## config.mk

```make
export PLATFORM = ihp-sg13g2
export DESIGN_NAME = prefetch_buffer_flat
export DESIGN_NICKNAME = d
export VERILOG_FILES = /design/src/rtl/prefetch_buffer_if.sv /design/src/rtl/prefetch_buffer.sv /design/src/flat_wrapper.sv
export SDC_FILE = /design/constraint.sdc
export NUM_CORES = 1
export LEC_CHECK = 0
export ABC_AREA = 1
export BUFFER_PORTS_ARGS = -buffer_cell sg13g2_buf_2
export CORE_MARGIN = 30
export CORE_UTILIZATION = 50
export DETAILED_ROUTE_END_ITERATION = 12
export PLACE_DENSITY = 0.77
export REMOVE_ABC_BUFFERS = 1
export SYNTH_ARGS = -nofsm -noshare
export SYNTH_HDL_FRONTEND = slang
export SYNTH_SLANG_ARGS = --single-unit
```

## constraint.sdc

```tcl
create_clock -name clk -period 3.4 [get_ports clk]
set_input_delay 0.68 -clock clk [delete_from_list [all_inputs] [get_ports clk]]
set_output_delay 0.68 -clock clk [all_outputs]
set_load 0.01 [all_outputs]
```

## src/rtl/prefetch_buffer_if.sv

```systemverilog
// Instruction memory port between the prefetcher (master) and memory (slave):
// request/grant for addresses, then an in-order response strobe with the word.
interface prefetch_buffer_if #(
   parameter int unsigned WORD_WIDTH = 32
);
   logic                  instr_req_o;
   logic [WORD_WIDTH-1:0] instr_addr_o;
   logic                  instr_gnt_i;
   logic                  instr_rvalid_i;
   logic [WORD_WIDTH-1:0] instr_rdata_i;

   modport master (
      output instr_req_o,
      output instr_addr_o,
      input  instr_gnt_i,
      input  instr_rvalid_i,
      input  instr_rdata_i
   );

   modport slave (
      input  instr_req_o,
      input  instr_addr_o,
      output instr_gnt_i,
      output instr_rvalid_i,
      output instr_rdata_i
   );
endinterface

```

## src/rtl/prefetch_buffer.sv

```systemverilog
// Instruction prefetcher: keeps several fetches in flight, queues returned words
// in a small FIFO for decode, and squashes stale responses on a branch redirect.
module prefetch_buffer #(
   parameter int unsigned WORD_WIDTH      = 32,
   parameter int unsigned DEPTH           = 4,
   parameter int unsigned MAX_OUTSTANDING = 2
) (
   input  logic                  clk,
   input  logic                  rst,
   input  logic                  fetch_en_i,
   input  logic [WORD_WIDTH-1:0] pc_start_addr_i,
   input  logic                  branch_i,
   input  logic [WORD_WIDTH-1:0] branch_addr_i,
   prefetch_buffer_if.master     imem,
   output logic                  valid_o,
   output logic [WORD_WIDTH-1:0] instr_o,
   output logic [WORD_WIDTH-1:0] addr_o,
   input  logic                  ready_i,
   output logic                  busy_o
);

   localparam int unsigned PTR_W = $clog2(DEPTH);
   localparam int unsigned CNT_W = $clog2(DEPTH + 1);
   localparam int unsigned OUT_W = $clog2(MAX_OUTSTANDING + 1);
   localparam int unsigned SUM_W = CNT_W + OUT_W;

   typedef enum logic {
      IDLE,
      RUN
   } state_t;

   state_t                state_q;
   logic                  started_q;
   logic [WORD_WIDTH-1:0] fetch_addr_q;
   logic [WORD_WIDTH-1:0] rsp_addr_q;
   logic [OUT_W-1:0]      outstanding_q;
   logic [OUT_W-1:0]      discard_q;
   logic                  held_q;
   logic                  pend_q;
   logic [WORD_WIDTH-1:0] pend_addr_q;

   logic [WORD_WIDTH-1:0] instr_mem [DEPTH];
   logic [WORD_WIDTH-1:0] addr_mem  [DEPTH];
   logic [PTR_W-1:0]      wr_ptr_q;
   logic [PTR_W-1:0]      rd_ptr_q;
   logic [CNT_W-1:0]      cnt_q;

   logic [WORD_WIDTH-1:0] target_c;
   logic                  credit_ok_c;
   logic                  issue_c;
   logic                  req_c;
   logic                  fire_c;
   logic                  stall_c;
   logic                  push_c;
   logic                  pop_c;
   logic [OUT_W-1:0]      out_next_c;
   logic                  unused_addr_lsbs;

   assign target_c         = {branch_addr_i[WORD_WIDTH-1:2], 2'b00};
   assign unused_addr_lsbs = &{1'b0, branch_addr_i[1:0]};

   // Credit counts words already queued plus live (non-discarded) fetches
   assign credit_ok_c = (SUM_W'(cnt_q) + SUM_W'(outstanding_q) - SUM_W'(discard_q))
                        < SUM_W'(DEPTH);
   assign issue_c     = (state_q == RUN) && fetch_en_i
                        && (outstanding_q < OUT_W'(MAX_OUTSTANDING)) && credit_ok_c;
   // A request once raised is held until granted, regardless of enable or branch
   assign req_c       = held_q || issue_c;
   assign fire_c      = req_c && imem.instr_gnt_i;
   assign stall_c     = req_c && !imem.instr_gnt_i;
   assign out_next_c  = outstanding_q + OUT_W'(fire_c) - OUT_W'(imem.instr_rvalid_i);
   assign push_c      = imem.instr_rvalid_i && !branch_i && (discard_q == '0);
   assign pop_c       = (cnt_q != '0) && ready_i;

   assign imem.instr_req_o  = req_c;
   assign imem.instr_addr_o = fetch_addr_q;

   assign valid_o = (cnt_q != '0);
   assign instr_o = instr_mem[rd_ptr_q];
   assign addr_o  = addr_mem[rd_ptr_q];
   assign busy_o  = (outstanding_q != '0) || req_c;

   // Fetch control: state, addresses, in-flight and discard accounting
   always_ff @(posedge clk) begin
      if (rst) begin
         state_q       <= IDLE;
         started_q     <= 1'b0;
         fetch_addr_q  <= '0;
         rsp_addr_q    <= '0;
         outstanding_q <= '0;
         discard_q     <= '0;
         held_q        <= 1'b0;
         pend_q        <= 1'b0;
         pend_addr_q   <= '0;
      end else begin
         held_q        <= stall_c;
         outstanding_q <= out_next_c;

         case (state_q)
            IDLE: begin
               if (fetch_en_i) begin
                  state_q <= RUN;
                  if (!started_q) begin
                     started_q    <= 1'b1;
                     fetch_addr_q <= pc_start_addr_i;
                     rsp_addr_q   <= pc_start_addr_i;
                  end
               end
            end
            RUN: begin
               if (!fetch_en_i && !req_c && (outstanding_q == '0)) begin
                  state_q <= IDLE;
               end
            end
            default: state_q <= IDLE;
         endcase

         if (push_c) begin
            rsp_addr_q <= rsp_addr_q + WORD_WIDTH'(4);
         end

         // A request granted after a redirect jumps to the saved target
         if (fire_c) begin
            fetch_addr_q <= pend_q ? pend_addr_q : fetch_addr_q + WORD_WIDTH'(4);
            pend_q       <= 1'b0;
         end

         if (branch_i) begin
            discard_q  <= out_next_c;
            rsp_addr_q <= target_c;
            if (stall_c) begin
               pend_q      <= 1'b1;
               pend_addr_q <= target_c;
            end else begin
               pend_q       <= 1'b0;
               fetch_addr_q <= target_c;
            end
         end else begin
            discard_q <= discard_q
                         - OUT_W'(imem.instr_rvalid_i && (discard_q != '0))
                         + OUT_W'(fire_c && pend_q);
         end
      end
   end

   // Word FIFO; a redirect empties it in one cycle
   always_ff @(posedge clk) begin
      if (rst) begin
         wr_ptr_q <= '0;
         rd_ptr_q <= '0;
         cnt_q    <= '0;
         for (int unsigned i = 0; i < DEPTH; i++) begin
            instr_mem[i] <= '0;
            addr_mem[i]  <= '0;
         end
      end else if (branch_i) begin
         wr_ptr_q <= '0;
         rd_ptr_q <= '0;
         cnt_q    <= '0;
      end else begin
         if (push_c) begin
            instr_mem[wr_ptr_q] <= imem.instr_rdata_i;
            addr_mem[wr_ptr_q]  <= rsp_addr_q;
            wr_ptr_q            <= wr_ptr_q + PTR_W'(1);
         end
         if (pop_c) begin
            rd_ptr_q <= rd_ptr_q + PTR_W'(1);
         end
         cnt_q <= cnt_q + CNT_W'(push_c) - CNT_W'(pop_c);
      end
   end

   overflow_chk : assert property (@(posedge clk) disable iff (rst)
      !(push_c && !pop_c && (cnt_q == CNT_W'(DEPTH))));

endmodule

```

## src/flat_wrapper.sv

```systemverilog
// flat-port wrapper written by rule: the top's interface ports become plain ports
module prefetch_buffer_flat 
#(
   parameter int unsigned WORD_WIDTH      = 32,
   parameter int unsigned DEPTH           = 4,
   parameter int unsigned MAX_OUTSTANDING = 2
)
  (clk, rst, fetch_en_i, pc_start_addr_i, branch_i, branch_addr_i, valid_o, instr_o, addr_o, ready_i, busy_o, imem_instr_req_o, imem_instr_addr_o, imem_instr_gnt_i, imem_instr_rvalid_i, imem_instr_rdata_i);
  prefetch_buffer_if #(.WORD_WIDTH(WORD_WIDTH)) imem_i ();
  input  logic clk;
  input  logic rst;
  input  logic fetch_en_i;
  input  logic [WORD_WIDTH-1:0] pc_start_addr_i;
  input  logic branch_i;
  input  logic [WORD_WIDTH-1:0] branch_addr_i;
  output logic valid_o;
  output logic [WORD_WIDTH-1:0] instr_o;
  output logic [WORD_WIDTH-1:0] addr_o;
  input  logic ready_i;
  output logic busy_o;
  output wire logic [$bits(imem_i.instr_req_o)-1:0] imem_instr_req_o;
  output wire logic [$bits(imem_i.instr_addr_o)-1:0] imem_instr_addr_o;
  input wire logic [$bits(imem_i.instr_gnt_i)-1:0] imem_instr_gnt_i;
  input wire logic [$bits(imem_i.instr_rvalid_i)-1:0] imem_instr_rvalid_i;
  input wire logic [$bits(imem_i.instr_rdata_i)-1:0] imem_instr_rdata_i;
  assign imem_instr_req_o = imem_i.instr_req_o;
  assign imem_instr_addr_o = imem_i.instr_addr_o;
  assign imem_i.instr_gnt_i = imem_instr_gnt_i;
  assign imem_i.instr_rvalid_i = imem_instr_rvalid_i;
  assign imem_i.instr_rdata_i = imem_instr_rdata_i;
  prefetch_buffer #(.WORD_WIDTH(WORD_WIDTH), .DEPTH(DEPTH), .MAX_OUTSTANDING(MAX_OUTSTANDING)) u_core (.clk(clk), .rst(rst), .fetch_en_i(fetch_en_i), .pc_start_addr_i(pc_start_addr_i), .branch_i(branch_i), .branch_addr_i(branch_addr_i), .imem(imem_i), .valid_o(valid_o), .instr_o(instr_o), .addr_o(addr_o), .ready_i(ready_i), .busy_o(busy_o));
endmodule
```

==> run summary, run 1 <==
The run finished with clean final reports. In the finished design, the share of the clock period the worst path needs comes to 90.3%. After detailed routing, the wire length on Metal2 is 39900 um. Cell internal power was estimated by the tool at 8440 uW. The first detailed-routing pass ran for 5 iterations. The run gives 6.2% as the fraction of power consumed by combinational cells. The min-delay analysis places its worst path in the category reg2reg. The per-cell via count in the routed design is 5.94, and the slew at the pin closest to its max-slew limit is 0.615 ns. The pin count of the biggest net entering global routing was 9; the max-slew violation total from the final report was 0. Sequential cells account for 59.6% of the total power.

The initial antenna violation count is 0, and the maximum level of the CTS H-tree is 3. Number of ports placed on the die boundary: 202. Summed over all layers, the global routing overflow is 0. The tools report the setup-violating endpoint count in the final report as 0. TritonCTS built the clock tree. Clock tree synthesis selected as its root buffer the cell buf_8. Final design utilization: 61.4%. The cell leakage power came out at 1.81 uW. The number of max-fanout violations in the final report was 0; the data arrival time at the worst-slack endpoint was 3.26 ns. In the final layout, the share of cells above drive strength 1 is 10.6%. The number of global-route vias before repair is 17300. In the detailed route, the total length drawn on Metal4 is 3710 um. The tools report the effective utilization at floorplan as 50.4%. The logs give 2862 for the total placed cells including tap cells and 40800 um^2 for the finished layout cell area. The number of warning messages in the yosys log was 1; the max-slew headroom at the worst pin was 75.5%. The final total power came out at 10200 uW. The run gives 0 as the number of well taps. The count of antenna-violating nets left after detailed routing came out at 0. Wires add up to 79500 um. After layout, the worst setup slack is 0.331 ns. Setup repair after global routing left no endpoint under its margin. Global routing used 9.85% of the available tracks across all layers. The logs give 33500 um^2 for the post-synthesis instance area and 68 for the row count. The top cell types in the final layout, fill and taps aside, are 565 x nand2_1, 367 x dfrbpq_1, 367 x tiehi, 358 x o21ai_1, 246 x a21oi_1.

The detailed router placed 17300 vias in this run. In the routed design, unresolved DRC markers number 0. Routability-driven placement finished with a final weighted congestion of 0.548.

Timing analysis after detailed placement gives a worst setup slack of 0.249 ns. The final cell count without fillers was 2922. In this run, synthesis produced a sequential element count of 367. The sequential cell area fraction in the yosys report is 53.6%.

From bottom edge to top edge, the die measures 319 um. The critical path is of the reg2reg type. Detailed placement finished with a half-perimeter wire length of 62900 um. For the routed length on Metal3, the log shows 35900 um. Power density over the cells: 249 nW/um^2. The tools report the largest vdd supply drop as 8860 uV. After clock tree synthesis, the flow added hold-fix buffers numbering 0. The logs give 3.59 ns for the data required time of the critical path and 0.33 ns for the later-pin clock latency in the skew report.

The sort of element at the start of the critical path was a flop. Timing would allow up to 0.326 GHz. The maximum fanout along the worst path came out at 6. In this run, distinct cell masters in the synthesized netlist total 35. The shortest period the worst path allows is 3.07 ns. For this design the total switching power over the nets is 1740 uW. The tools report the iteration-0 DRC count of the detailed router as 1244. The tools report the number of failing hold endpoints at the final stage as 0.

The count of buffers added on input and output ports is 199. The tools report the nature of the critical path endpoint as a flop. Horizontal extent of the die: 319 um. On the final layout, the worst clock skew is 0.0113 ns.

Synthesis produced a netlist whose cell count is 2239. Most common library cell in the layout ignoring fill and taps: nand2_1. After detailed placement, the total cell area comes to 38400 um^2. The logs give 3510 for the number of filler cells placed in the layout and 120000 um for the first-pass GRT wire length.

The max-cap check violation count was 0. The region available for standard cell placement spans 66500 um^2. For the clock group share of total power, the log shows 34.1%. After clock tree synthesis, the clock-pin slew on the worst setup and hold paths is 0.03 ns. The tools report the full die area as 102000 um^2. The area growth from synthesis to layout is 21.7%. Net switching share of the total power: 17.1%.

The per-instance average area after synthesis was 15.0 um^2. For this design, the sink count on the clock tree is 367. The longest clock path from root to sink contains 3 buffers. After detailed routing, the average wire length per cell comes to 27.2 um.

At the end of the flow, the number of nets in the layout was 3024. The number of buffers created by CTS was 55; the diode insertion count for antenna repair was 0.
-- state kept, by name, indices dropped and copies added, names as in the netlist, named ones only --
name / cells
u_core.pend_q: 1
u_core.started_q: 1
u_core.cnt_q: 3
u_core.outstanding_q: 2
u_core.imem.instr_addr_o: 32
u_core.rd_ptr_q: 2
u_core.addr_mem: 128
u_core.held_q: 1
u_core.wr_ptr_q: 2
u_core.instr_mem: 128
u_core.pend_addr_q: 30
u_core.discard_q: 2
u_core.rsp_addr_q: 32
u_core.state_q: 1
-- cells in the mapped netlist --
cell type	number	area (um^2)
buf_8	2	47.2
and3_1	1	12.7
xor2_1	6	87.1
nor4_1	3	32.7
nand4_1	6	65.3
nand2b_1	7	63.5
nor2_2	7	76.2
nand3b_1	2	25.4
xnor2_1	12	174
buf_2	4	36.3
mux2_2	1	20.0
nor3_1	11	99.8
o21ai_1	358	3250
buf_1	184	1340
a21oi_1	246	2230
a22oi_1	82	890
nand3_1	36	327
nand2_2	10	109
a21oi_2	1	14.5
inv_1	175	953
dfrbpq_1	367	18000
tiehi	1	7.26
nand2b_2	1	14.5
or2_2	2	21.8
and2_1	4	36.3
nor2b_2	2	25.4
mux2_1	1	18.1
a221oi_1	46	668
a21o_1	3	38.1
buf_16	1	45.4
nand2_1	565	4100
nor2b_1	5	45.4
nor3_2	7	114
inv_2	2	14.5
nor2_1	78	566
-- kinds of logic after synthesis --
| logic type | Yosys count | synth area share (%) |
|---|---|---|
| buffers and inverters | 368 | 7.25 |
| flip-flops | 367 | 53.6 |
| XOR/XNOR | 18 | 0.779 |
| AO/OA/AOI/OAI | 736 | 21.1 |
| AND/OR/NAND/NOR | 747 | 17.1 |
| multiplexers | 2 | 0.114 |
| other | 1 | 0.0216 |
-- power by group through the flow --
stage | clock (uW) | sequential (uW) | combinational, uW
2_1_floorplan | 0 | 6110 | 342
3_3_place_gp | 0 | 6110 | 605
3_5_place_dp | 0 | 6120 | 618
4_1_cts | 3500 | 6070 | 623
5_1_grt | 3650 | 6080 | 708
6_report | 3480 | 6070 | 636
-- worst max-delay path, stage by stage (launching register included) --
cell and delay [ns]:
dfrbpq_1 0.24, nand3_1 0.18, nor3_2 0.16, nand2_2 0.10
nor2_2 0.10, nand2_2 0.12, nor2_2 0.12, nand2_2 0.09
nor2_2 0.09, nand2_2 0.09, nor2b_2 0.09, nand2_2 0.07
nor2_2 0.08, nand2_2 0.09, nor2b_2 0.09, nand2_2 0.07
nor2_2 0.09, nand2_2 0.07, nor2_2 0.10, nand2_2 0.09
nor3_2 0.13, nand4_1 0.24, nor2_2 0.14, nand2_2 0.08
nand2b_2 0.03, nand3_1 0.10, a21oi_2 0.08
-- repair_timing --
item | in CTS | in global routing
gates resized for setup | 0 | 1
hold endpoints to repair | 0 | 0
endpoints found under the setup margin | 0 | 1
setup buffers | 0 | 2
-- final timing paths --
check / from / endpoint / slack, ns / cells past startpoint
setup / recovery: u_core.imem.instr_addr_o[2] / u_core.imem.instr_addr_o[31] / 0.33 / 26
hold / removal: u_core.instr_mem[2][29] / u_core.instr_mem[2][29] / 0.29 / 2
setup reg to reg: u_core.imem.instr_addr_o[2] / u_core.imem.instr_addr_o[31] / 0.33 / 26
hold reg to reg: u_core.instr_mem[2][29] / u_core.instr_mem[2][29] / 0.29 / 2
-- stage by stage --
| step | hold WS [ns] | setup TNS [ns] |
|---|---|---|
| after detailed placement | 0.279 | 0 |
| after CTS | 0.289 | 0 |
| final | 0.287 | 0 |
| after global placement | 0.276 | 0 |
| after global routing | 0.299 | 0 |
| after floorplan | 0.266 | -209.39 |
-- layout make-up --
class / instances / area, um^2 / area share [%]
flip-flops and latches: 367 / 18000 / 44.0
clock buffers: 57 / 2390 / 5.85
clock inverters: 1 / 5.44 / 0.0133
repair buffers: 450 / 3700 / 9.05
multi-input cells: 1503 / 13100 / 32.2
inverters: 177 / 967 / 2.37
tie cells: 367 / 2660 / 6.52
-- per-layer routing --
layer,global-route usage [%],vias to the layer above,share of wire [%]
Metal1,-,8785,-
Metal2,23.8,7916,50
Metal3,16.0,642,45
Metal4,0.402,4,4.7
Metal5,0,-,0.023
No activity file was read; power rests on OpenSTA's default activity.
==> run 2, diff against run 1 <==
==> constraint.sdc (replaced) <==
create_clock -name clk -period 3 [get_ports clk]
set_input_delay 0.6 -clock clk [delete_from_list [all_inputs] [get_ports clk]]
set_output_delay 0.6 -clock clk [all_outputs]
set_load 0.01 [all_outputs]
==> run 2 against run 1 <==
Against the previous run:
- core utilization grew 0.32 points
- combinational power grew 14%
- maximum frequency grew 5.5%
- register-to-register slack lost 0.24 ns
- design area grew 0.53%
- routed wire length grew 2.0%
- power grew 14%
- clock skew grew 0.0018 ns
- die area is the same
- worst setup slack lost 0.24 ns
- largest cell class unchanged
- highest routed layer unchanged
- first-iteration DRC count grew 0.48%
==> run summary, run 2 (synthesized netlist as in run 1, its figures left out) <==
The tools report the count of hold buffers inserted by post-cts repair as 0 (unchanged). Data arrival time at the worst-slack endpoint: 3.11 ns (-0.15 ns). The logs give 0 (unchanged) for the setup-violating endpoint count in the final report and 41100 um^2 (+0.53%) for the finished layout cell area. The iteration-0 DRC count of the detailed router is 1250 (+0.48%). The tree is rooted in a buf_8. The core area was 66500 um^2 (unchanged); the maximum root-to-sink buffer count was 3 (unchanged). The total global-route track usage came out at 10.0% (+0.20 points).

For the final setup TNS, the log shows 0 ns (unchanged). The slew at the pin closest to its max-slew limit is 0.474 ns (-0.142 ns). The origin of the worst min-delay path is u_core.instr_mem[2][30]. The full die area came out at 102000 um^2 (unchanged). The number of well taps is 0 (unchanged). For the first-pass GRT wire length, the log shows 123000 um (+1.9%). The logs give 202 (unchanged) for the number of ports placed on the die boundary and 50.4% (unchanged) for the effective utilization at floorplan. The post-route clock period utilization came out at 97.0% (+6.7 points).

The ratio of cells with drive above 1 in the final layout was 10.4% (-0.25 points); the pin count of the biggest net entering global routing was 9 (unchanged). The later-pin clock latency in the skew report was 0.33 ns (about the same); the half-perimeter wire length after detailed placement was 63900 um (+1.6%). Row count: 68 (unchanged). The most common library cell in the layout ignoring fill and taps is nand2_1. The maximum fanout along the worst path came out at 5 (-1). In the final layout, the registers with the most flip-flops are u_core.addr_mem: 128 flops, u_core.instr_mem: 128 flops. The routed length on Metal3 was 36600 um (+1.8%); the largest vdd supply drop was 9410 uV (+6.2%).

Per-cell via count in the routed design: 6.00 (+1.0%). The highest achievable clock rate was 0.344 GHz (+5.5%); the max-cap check violation count was 0 (unchanged). The critical path is of the reg2reg type.

Total number of vias: 17700 (+2.1%). The tools report the first-pass iteration count of the detailed router as 5 (unchanged). The cell leakage power was 1.81 uW (about the same). The logs give 367 (unchanged) for the number of clock sinks and 3.21 ns (-0.38 ns) for the data required time of the critical path.

The run gives 17600 (+1.4%) as the number of global-route vias before repair. The maximum level of the CTS H-tree was 3 (unchanged). The average detailed-routed wire length per instance was 27.4 um (+0.83%).

The shortest period the worst path allows was 2.91 ns (-0.159 ns). The logs give 0 (unchanged) for the max-slew violation total from the final report and 3057 (+1.1%) for the net count reported at finish. The number of buffers created by CTS was 55 (unchanged); the port buffer count was 199 (unchanged).

For the diode insertion count for antenna repair, the log shows 0 (unchanged). The startpoint of the most critical setup path was u_core.imem.instr_addr_o[3]. For the number of failing hold endpoints at the final stage, the log shows 0 (unchanged). STA classifies the critical path startpoint as a flop. In the layout the commonest cells are 565 x nand2_1, 367 x tiehi, 364 x dfrbpq_1, 358 x o21ai_1, 270 x buf_1.

Detailed-route wire length: 81100 um (+2.0%). STA classifies the critical path endpoint as a flop. The maximum clock skew at final layout is 0.0131 ns (+0.00183 ns), and the die boundary height is 319 um (unchanged). Setup repair after global routing could not meet its margin everywhere. The power density over the cells is 282 nW/um^2 (+13%), and the growth of design area from synthesis to finish is 22.4%.

In this run the critical register-to-register path is launched from u_core.imem.instr_addr_o[3]. In this run the worst hold path is classified as reg2reg. The wire length on Metal4 is 4480 um (+21%), and the clock transition at the registers of the reported paths is 0.03 ns (about the same). The horizontal extent of the die is 319 um (unchanged). The count of antenna-violating nets left after detailed routing was 0 (unchanged). The run finished with clean final reports. TritonCTS built the clock tree. The tools report the weighted congestion reported at the end of routability-driven placement as 0.547 (-0.15%).

The initial antenna violation count is 0 (unchanged), and the total global routing overflow is 0 (unchanged). The number of max-fanout violations in the final report came out at 0 (unchanged). For the length of routed wiring on Metal2, the log shows 39900 um (+0.18%).

The max-slew headroom at the worst pin is 81.1% (+5.7 points). The logs give 38400 um^2 (-0.15%) for the placed standard-cell area and 0 (unchanged) for the final routed DRC violation total.
==> run 2: repair_timing <==
action                                  CTS  global route
setup buffers                             1            37
hold endpoints to repair                  0             0
endpoints found under the setup margin    1            10
pin swaps                                 0            16
resized for setup                         0             4
==> run 2: final cells by class <==
class | instances | area [um^2]
timing repair buffer | 483 | 3910
inverter | 177 | 967
clock buffer | 57 | 2390
fill | 3441 | 25400
multi-input combinational | 1503 | 13100
sequential | 367 | 18000
clock inverter | 1 | 5.44
tie | 367 | 2660
==> run 2: worst max-delay path, cell delays in order (launching register included) <==
cell	delay, ns
dfrbpq_2	0.20
nand3_1	0.16
nor3_2	0.17
nand2_2	0.09
nor2_2	0.10
nand2_2	0.12
nor2_2	0.12
nand2_2	0.07
nor2_2	0.10
nand2_2	0.09
nor2b_2	0.08
nand2_2	0.07
nor2_2	0.08
nand2_2	0.08
nor2b_2	0.08
nand2_2	0.07
nor2_2	0.09
nand2_2	0.08
nor2_2	0.10
nand2_2	0.08
nor3_2	0.14
nand4_1	0.18
nor2_2	0.15
nand2_2	0.08
nand2b_2	0.04
nand3_1	0.10
a21oi_2	0.07
==> run 2: path summary, 6_finish.rpt <==
kind              slack [ns]                            to  cells after the start
hold reg to reg         0.29       u_core.instr_mem[2][30]                      2
setup / recovery        0.09  u_core.imem.instr_addr_o[31]                     26
setup reg to reg        0.09  u_core.imem.instr_addr_o[31]                     26
hold / removal          0.29       u_core.instr_mem[2][30]                      2
==> run 2: report_power, final <==
| part | internal, uW | switching [uW] |
|---|---|---|
| Combinational | 230 | 498 |
| Sequential | 6810 | 77.8 |
| Clock | 2530 | 1420 |
==> run 2: per-stage QoR <==
| stage | total power, uW | hold WS (ns) | worst slack [ns] | util, % | instances |
|---|---|---|---|---|---|
| finish | 11600 | 0.287 | 0.0902 | 61.7 | 2955 |
| global route | 11800 | 0.298 | -0.0863 | 61.7 | 2955 |
| CTS | 11600 | 0.290 | 0.0404 | 61.3 | 2918 |
| detailed placement | 7640 | 0.282 | 0.0187 | 57.7 | 2859 |
| global placement | 7610 | 0.277 | 0.220 | 57.7 | 2859 |
| floorplan | 7310 | 0.266 | -1.55 | - | 2414 |
==> run 2: metal layers <==
metal / track usage, % / vias up / share of wire, %
Metal2: 24.2 / 8094 / 49
Metal3: 16.4 / 766 / 45
Metal5: 0 / - / 0.12
Metal1: - / 8845 / -
Metal4: 0.386 / 14 / 5.5
==> run 3, diff against run 2 <==
==> constraint.sdc (replaced) <==
create_clock -name clk -period 3 [get_ports clk]
set_input_delay 0.15 -clock clk [delete_from_list [all_inputs] [get_ports clk]]
set_output_delay 0.15 -clock clk [all_outputs]
set_load 0.01 [all_outputs]
==> run 3 against run 2 <==
Against the previous run:
- via count is 1.3% lower
- critical path depth is 1 higher
- core utilization is essentially flat
- combinational power is 0.7% higher
- global-route usage is 0.072 points lower
- hold slack got worse by 0.26 ns
- critical path type unchanged
- largest cell class unchanged
==> run summary, run 3 (synthesized netlist as in run 1, its figures left out) <==
The run finished with clean final reports. The full die area came out at 102000 um^2 (unchanged). The count of cells along the worst register-to-register path was 27 (+3.8%); the number of max-fanout violations in the final report was 0 (unchanged). The origin of the worst min-delay path is branch_addr_i[25].

The net switching power figure was 1980 uW (-0.62%); the number of buffers created by CTS was 55 (unchanged). TritonCTS built the clock tree. The power density over the cells is 282 nW/um^2 (about the same), and the register-to-register path setup slack is 0.1 ns (about the same). The total global-route track usage came out at 9.97% (-0.072 points). For the pin count of the biggest net entering global routing, the log shows 9 (unchanged). The path type of the worst min-delay path was in2reg.

Die boundary height: 319 um (unchanged). The final routed DRC violation total was 0 (unchanged). Shortest period the worst path allows: 2.90 ns (-0.00668 ns). The nature of the critical path endpoint was a flop.

The net count reported at finish was 3044 (-0.43%). The ratio of cells with drive above 1 in the final layout works out to 10.2% (-0.16 points). Leaving out fill and tap cells, the most frequent cell in the layout is nand2_1.

The final worst-path setup slack was 0.0968 ns (+0.00668 ns); the number of clock sinks was 367 (unchanged). The average detailed-routed wire length per instance is 27.2 um (-0.71%), and the clock group share of total power is 34.1% (about the same). Finished layout cell area: 41100 um^2 (about the same). The slew at the pin closest to its max-slew limit works out to 0.478 ns (+0.00494 ns). The startpoint of the most critical setup path was u_core.imem.instr_addr_o[2].

The run gives 122000 um (-0.68%) as the first-pass GRT wire length. The data required time of the critical path was 3.20 ns (about the same); the detailed-route wire length was 80100 um (-1.1%). The internal power consumption came out at 9570 uW (about the same). The port buffer count is 199 (unchanged). For the maximum clock skew at final layout, the log shows 0.00877 ns (-0.00432 ns).

The tools report the core area as 66500 um^2 (unchanged). The register share of total power came out at 59.6% (about the same). The max-slew headroom at the worst pin came out at 80.9% (-0.20 points). The tools report the placed standard-cell area as 38300 um^2 (-0.20%). The logs give 0 (unchanged) for the setup-violating endpoint count in the final report and 0 (unchanged) for the count of antenna-violating nets left after detailed routing. The row count is 68 (unchanged), and the maximum level of the CTS H-tree is 3 (unchanged). The worst slack at placement was 0.0375 ns (+0.0189 ns).

The maximum root-to-sink buffer count is 3 (unchanged). The run gives 1.80 uW (-0.22%) as the cell leakage power. Iteration-0 DRC count of the detailed router: 1114 (-11%). The category of the most critical setup path was reg2reg. The run gives 63300 um (-0.97%) as the half-perimeter wire length after detailed placement.

The logs give 0 (unchanged) for the total global routing overflow and 5 (unchanged) for the first-pass iteration count of the detailed router. The run gives 0 (unchanged) as the number of failing hold endpoints at the final stage. The max-cap check violation count was 0 (unchanged); the growth of design area from synthesis to finish was 22.4% (about the same). The maximum fanout along the worst path works out to 6 (+1). The path with the worst hold slack has its endpoint at u_core.pend_addr_q[25]. STA classifies the critical path startpoint as a flop. Diode insertion count for antenna repair: 0 (unchanged). The later-pin clock latency in the skew report was 0.33 ns (about the same). The cell sitting at the root of the clock tree is a buf_8. The horizontal extent of the die was 319 um (unchanged); the number of ports placed on the die boundary was 202 (unchanged). Number of cells traversed by the worst hold path: 3 (+1). The per-cell via count in the routed design came out at 5.95 (-0.82%). The number of global-route vias before repair was 17600 (-0.046%). In the layout the commonest cells are 565 x nand2_1, 367 x tiehi, 364 x dfrbpq_1, 358 x o21ai_1, 249 x buf_1. The final setup TNS was 0 ns (unchanged). For the fraction of power consumed by combinational cells, the log shows 6.3% (about the same). For the initial antenna violation count, the log shows 0 (unchanged). The post-route clock period utilization came out at 96.8% (-0.22 points).

The worst register-to-register path ends at u_core.imem.instr_addr_o[31]. The net switching share of the total power was 17.2% (-0.096 points); the highest achievable clock rate was 0.344 GHz (+0.23%). For the number of well taps, the log shows 0 (unchanged). The source of the worst register-to-register timing path is u_core.imem.instr_addr_o[2]. In the final layout, the registers with the most flip-flops are u_core.addr_mem: 128 flops, u_core.instr_mem: 128 flops.

The tools report the max-slew violation total from the final report as 0 (unchanged). The clock transition at the registers of the reported paths came out at 0.03 ns (about the same). The data arrival time at the worst-slack endpoint is 3.10 ns (about the same), and the total number of vias is 17500 (-1.3%). The run gives 5690 uV (-40%) as the largest vdd supply drop. The effective utilization at floorplan was 50.4% (unchanged). The weighted congestion reported at the end of routability-driven placement came out at 0.548 (about the same).
-- run 3: cell types whose count changed in the layout (fill, tap and decap cells not counted), sizes merged --
| cell | delta |
|---|---|
| buf | -27 |
| dlygate4sd3 | +14 |
-- run 3: power by group through the flow --
stage                     clock [uW]  sequential [uW]  combinational, uW
after floorplan                    0             6920                388
after global placement             0             6930                684
after detailed placement           0             6940                701
after CTS                       3960             6880                716
after global routing            4130             6890                817
final                           3940             6890                733
-- run 3: timing repair --
action / in CTS / in global routing
setup buffers: 0 / 18
pin swaps: 0 / 12
hold buffers: 12 / 2
endpoints found under the setup margin: 1 / 7
hold endpoints to repair: 21 / 4
resized for setup: 1 / 3
-- run 3: metal layers --
metal	up-vias	routed length (um)	track usage (%)
Metal1	8807	-	-
Metal2	8104	40000	24.1
Metal3	573	36200	16.3
Metal4	13	3880	0.353
Metal5	-	29	0
-- run 3: worst max path at each step --
stage | slack (ns) | depth (start not counted) | end
finish | 0.1 | 27 | u_core.imem.instr_addr_o[31]
global route | -0.07 | 20 | u_core.rsp_addr_q[31]
CTS | 0.09 | 18 | u_core.rsp_addr_q[31]
detailed placement | 0.04 | 18 | u_core.rsp_addr_q[31]
global placement | 0.14 | 18 | u_core.rsp_addr_q[31]
floorplan | -1.16 | 6 | u_core.addr_mem[1][0]
-- run 3: layout make-up --
type / instances / area, um^2
Fill cell: 3471 / 25400
Sequential cell: 367 / 18000
Inverter: 177 / 967
Multi-Input combinational cell: 1503 / 13100
Clock inverter: 1 / 5.44
Clock buffer: 57 / 2390
Timing Repair Buffer: 470 / 3920
Tie cell: 367 / 2660
-- run 3: per-stage QoR --
stage          hold WS (ns)  total power [uW]  util, %  instances
6_report             0.0316             11600     61.7       2942
5_1_grt             0.00141             11800     61.7       2942
4_1_cts            0.000220             11600     61.5       2922
3_5_place_dp          0.281              7640     57.6       2852
3_3_place_gp          0.277              7610     57.6       2852
2_1_floorplan         0.203              7310        -       2414
-- run 3: critical path, stage by stage (launching register included) --
cell      delay [ns]
dfrbpq_2        0.22
nand3_1         0.18
nor3_2          0.18
nand2_2         0.10
nor2_2          0.10
nand2_2         0.11
nor2_2          0.12
nand2_2         0.08
nor2_2          0.08
nand2_2         0.08
nor2b_2         0.08
nand2_2         0.07
nor2_2          0.07
nand2_2         0.09
nor2b_2         0.08
nand2_2         0.07
nor2_2          0.08
nand2_2         0.07
nor2_2          0.09
nand2_2         0.08
nor3_2          0.15
nand4_1         0.13
buf_2           0.12
nor2_2          0.09
nand2_2         0.07
nand2b_2        0.03
nand3_1         0.08
a21oi_2         0.07
